**src/rtl/frac_div_gen.sv**
```systemverilog
`timescale 1ns/1ps
// Fractional clock-enable generator: a Width-bit phase accumulator that emits a
// one-cycle pulse on every carry out, giving an average rate of f_in*Incr/2^Width.
module frac_div_gen #(
    parameter int unsigned Width = 8,
    parameter int unsigned Incr  = 1
) (
    input  logic in,
    input  logic rst_n,
    output logic out
);

    localparam logic [Width-1:0] IncrW = Width'(Incr);

    logic [Width-1:0] acc_q, acc_d;
    logic             out_q, out_d;

    // The pulse is the carry of the Width+1 bit sum, not the accumulator MSB.
    always_comb begin
        {out_d, acc_d} = {1'b0, acc_q} + {1'b0, IncrW};
    end

    always_ff @(posedge in or negedge rst_n) begin
        if (!rst_n) begin
            acc_q <= '0;
            out_q <= 1'b0;
        end else begin
            acc_q <= acc_d;
            out_q <= out_d;
        end
    end

    assign out = out_q;

endmodule

```
**config.mk**
```make
export PLATFORM = asap7
export DESIGN_NAME = frac_div_gen
export DESIGN_NICKNAME = d
export VERILOG_FILES = /design/src/rtl/frac_div_gen.sv
export SDC_FILE = /design/constraint.sdc
export NUM_CORES = 1
export LEC_CHECK = 0
export BUFFER_PORTS_ARGS = -buffer_cell BUFx2_ASAP7_75t_R
export CAP_MARGIN = 20
export CORE_AREA = 1 1 5.1 5.3
export CORNER = TC
export CTS_CLUSTER_SIZE = 8
export DETAILED_ROUTE_END_ITERATION = 12
export DIE_AREA = 0 0 6.1 6.3
export MAX_ROUTING_LAYER = M5
export SETUP_SLACK_MARGIN = 15.0
export SYNTH_ARGS = -nofsm -noshare
export SYNTH_HDL_FRONTEND = slang
export SYNTH_SLANG_ARGS = --single-unit
```
**constraint.sdc**
```tcl
# times in ps, capacitances in fF
create_clock -name in -period 210 [get_ports in]
set_input_delay 42 -clock in [delete_from_list [all_inputs] [get_ports in]]
set_output_delay 42 -clock in [all_outputs]
set_load 2 [all_outputs]
```
# --- Word-level counts from Yosys, hierarchy flattened ---
# Index checks and enable logic that the tools add are counted.
op_classes:
  n_addsub: 1
  mul: 0
  div_mod_pow: 0
  order_cmp: 0
  eq_ne: 0
  shifts: 0
  n_mux: 0
  bitwise_logic: 0
  n_reduce_logical: 0
ops:
  columns: ["cell", "count"]
  rows:
  - ["8-bit by 1-bit adder with 9-bit output (second input constant)", 1]
word_totals:
  ff_bits: 9
  latch_bits: 0
  ram_bits: 0
  rom_bits: 0
  in_bits: 2
  out_inout_bits: 1
  n_memories: 0

# --- Depth between registers and ports, before layout ---
depth:
  ltp_word: 1
  mapped_depth: 3
  depth_no_buf: 3

# --- Worst setup path before layout ---
# Ideal clock, no wire load.
synth_timing:
  path_kind: "flip-flop to flip-flop"
  from: "reg acc_q[0]"
  to: "reg acc_q[7]"
  setup_ps: 18.9
  t_arrival_ps: 211.8
  t_required_ps: 191.1
  slack_ps: -20.7
  stages_incl_launch_ff: 4
  period_less_slack_ps: 230.7
  cell_sequence: "DFFASRHQNx1 > OR4x2 > OR4x2 > XOR2x2"
synth_between:
  elab_chain_len: 1
synth_lines:
  columns: ["element", "line_no", "source"]
  rows:
  - ["start, declared", "15", "logic [Width-1:0] acc_q, acc_d;"]
  - ["start signal, assigned", "25", "acc_q <= '0;"]
  - ["start signal, assigned", "28", "acc_q <= acc_d;"]
  - ["8-bit by 1-bit adder with 9-bit output", "20", "{out_d, acc_d} = {1'b0, acc_q} + {1'b0, IncrW};"]
  - ["via acc_d[7]", "15", null]
# The timed path passes the listed nets, and every way through them passes these cells.

# --- Worst setup path in the final report ---
# Same ends and word-level chain as after synthesis.

==> flow_summary.json <==
{
  "outcome": "finished, violations left",
  "violations": "setup timing",
  "hold_slack_ps": 14.46,
  "max_stage_delay_ps": 63,
  "cts-buffers-inserted": 3,
  "fmax_mhz": 4703,
  "gp_congestion": 0.4766,
  "path_class": "register to register",
  "synth_ff_type": "DFFASRHQNx1",
  "antenna_cells": 0,
  "cts_max_path_buffers": 2,
  "register_area_um2": 3.412,
  "path_buf_inv": 0,
  "ys_ff_latch": 9,
  "synth_cells": 25,
  "synth_top_area_cell": "DFFASRHQNx1",
  "initial_core_util": 0.3173,
  "die_x_um": 6.100,
  "setup_violations": 1,
  "grt_usage": 0.03418,
  "wl_per_cell_um": 0.8846,
  "cp.required_ps": 231,
  "finalWirelength_um": 69,
  "nFillCells": 81,
  "final_min_period_over_clock_period": 1.013,
  "power_density_nw_per_um2": 9432,
  "yosysMostFrequentCell": "DFFASRHQNx1",
  "dieArea_um2": 38.43,
  "crit_slowest_cell": "DFFASRHQNx1",
  "ys.warnings.count": 1,
  "hold_viol_final": 0,
  "rows": 15,
  "drv_slew": 0,
  "cts_sinks": 9,
  "avgSynthCellArea_um2": 0.2082,
  "cts.clk_slew.worst_paths_ps": 17,
  "grt_overflow": 0,
  "io_buffers": 2,
  "critPathTopFamily": "simple AND/OR/NAND/NOR gates",
  "fin_util": 0.4658,
  "first_pass_iters": 1,
  "cp-start-kind": "register",
  "total_leakage_power_nw": 6.005,
  "postLayoutSetupSlackWorst_ps": -2.651,
  "crit_chain": "OR4x2 > OR4x2 > XOR2x2",
  "synthArstFlopShare": 1.000,
  "min_period_ps": 212.7,
  "area_delta_synth_final_pct": 46.78,
  "grt_pass1_wl_um": 123,
  "dp_hpwl_um": 57.70,
  "slew_headroom": 0.8593,
  "synth.distinct_cells": 9,
  "path_max_fanout": 3,
  "cts_tree": "built",
  "viasPerCell": 3.987,
  "synth_top_area_frac": 0.6555,
  "tightest_slew_ps": 45.03,
  "timing.max_cap.violations": 0,
  "fin_nets": 51,
  "grt_pass1_vias": 328,
  "cp_common_cell": "OR4x2",
  "ys_top_cells_by_count": "DFFASRHQNx1, XOR2x2",
  "fin_skew_ps": 2.154,
  "seq_area_frac_synth": 0.6555,
  "io_pins": 3,
  "drt-initial-drc-count": 0,
  "worstPathArrival_ps": 234,
  "rsz0062_at_grt": "true",
  "dr_total_vias": 311,
  "total_power_uw": 72.06,
  "root_buffer": "BUFx2",
  "worstSkewPairLatency_ps": 38,
  "ant_nets": 0,
  "cp-end-kind": "register",
  "multi_input_area_um2": 1.706,
  "drc_errors": 0,
  "synth.cell_area_um2": 5.205,
  "coreArea_um2": 16.40,
  "cts_max_level": 1,
  "fp.dieH_um": 6.300,
  "vdd_drop_max_v": 0.001131,
  "ys_top_cells_by_area": "DFFASRHQNx1, XOR2x2, OAI21x1",
  "grt_max_degree": 10,
  "drive_above_1_share": 0.5000,
  "min_path_type": "primary input to asynchronous set/reset pin"
}
-- per-layer routing --
layer / track usage / routed length, µm / vias to the layer above
M1: - / - / 117
M2: 0.04484 / 22 / 174
M3: 0.05207 / 37 / 14
M4: 0.01491 / 6 / 6
M5: 0.01741 / 3 / 0
M6: - / 0 / 0
M7: - / 0 / -
-- sequential cells by signal (all words and copies together), names as in the netlist --
register,flops
acc_q,8
out,1
-- worst reg2reg max path, delay by kind of cell (launching register included) --
family | cells | stage delay (ps)
simple gates | 2 | 98
flops | 1 | 63
xor+xnor | 1 | 35
-- report_power, final --
group	switching (mW)	total, mW	internal (mW)	leakage, nW
Sequential	0	0.0333	0.0333	1.49
Combinational	0.00219	0.00270	0.000497	4.24
Clock	0.0168	0.0360	0.0192	0.273
-- metrics by stage --
stage          worst slack (ps)  setup TNS, ps  instance area, µm²  cells
2_1_floorplan            -13.71         -16.56               5.555     33
3_5_place_dp             0.6137              0               7.013     70
3_3_place_gp              2.588              0               7.013     70
6_report                 -2.651         -2.651               7.640     78
5_1_grt                  -4.831         -4.831               7.640     78
4_1_cts                  -2.113         -2.113               7.552     77
-- kinds of logic after synthesis --
logic type	after synthesis	synth area share
other	1	0.008403
and+or+nand+nor	7	0.1289
DFF	9	0.6555
AOI/OAI and AO/OA	2	0.04482
buffers and inverters	1	0.008403
xor gates and xnor gates	5	0.1541
-- layout make-up --
type / instances / area share
flip-flops and latches: 9 / 0.4466
multi-input cells: 14 / 0.2233
inverters: 1 / 0.005725
repair buffers: 11 / 0.1202
clock buffers: 4 / 0.03817
well taps: 30 / 0.1145
tie cells: 9 / 0.05153
-- worst paths after layout --
check                                   start                 end  slack (ps)  depth (start not counted)
max                        acc_q[0]$_DFF_PN0_  acc_q[7]$_DFF_PN0_          -3                          3
min                                     rst_n  acc_q[6]$_DFF_PN0_          14                          2
max reg2reg                acc_q[0]$_DFF_PN0_  acc_q[7]$_DFF_PN0_          -3                          3
min reg2reg                acc_q[7]$_DFF_PN0_       out$_DFF_PN0_          64                          1
max in group asynchronous               rst_n  acc_q[1]$_DFF_PN0_         181                          2
min in group in            acc_q[7]$_DFF_PN0_       out$_DFF_PN0_          64                          1
-- placed cells by master (no fill, tap or decap), drive strengths merged --
cell type,count
DFFASRHQN,9
OR4,2
AND2,2
INV,1
BUF,15
OR3,2
OAI21,2
NOR2,1
XOR2,5
TIEHI,9
-- timing repair --
action / 4_1_cts / 5_1_grt
hold buffers: 1 / 0
gates resized for setup: 0 / 0
gates cloned: 0 / 0
endpoints found under the setup margin: 2 / 3
setup buffers: 2 / 1
pin swaps: 0 / 1
endpoints found under the hold margin: 9 / 0
Note: power is estimated with default switching activity, not from simulation.
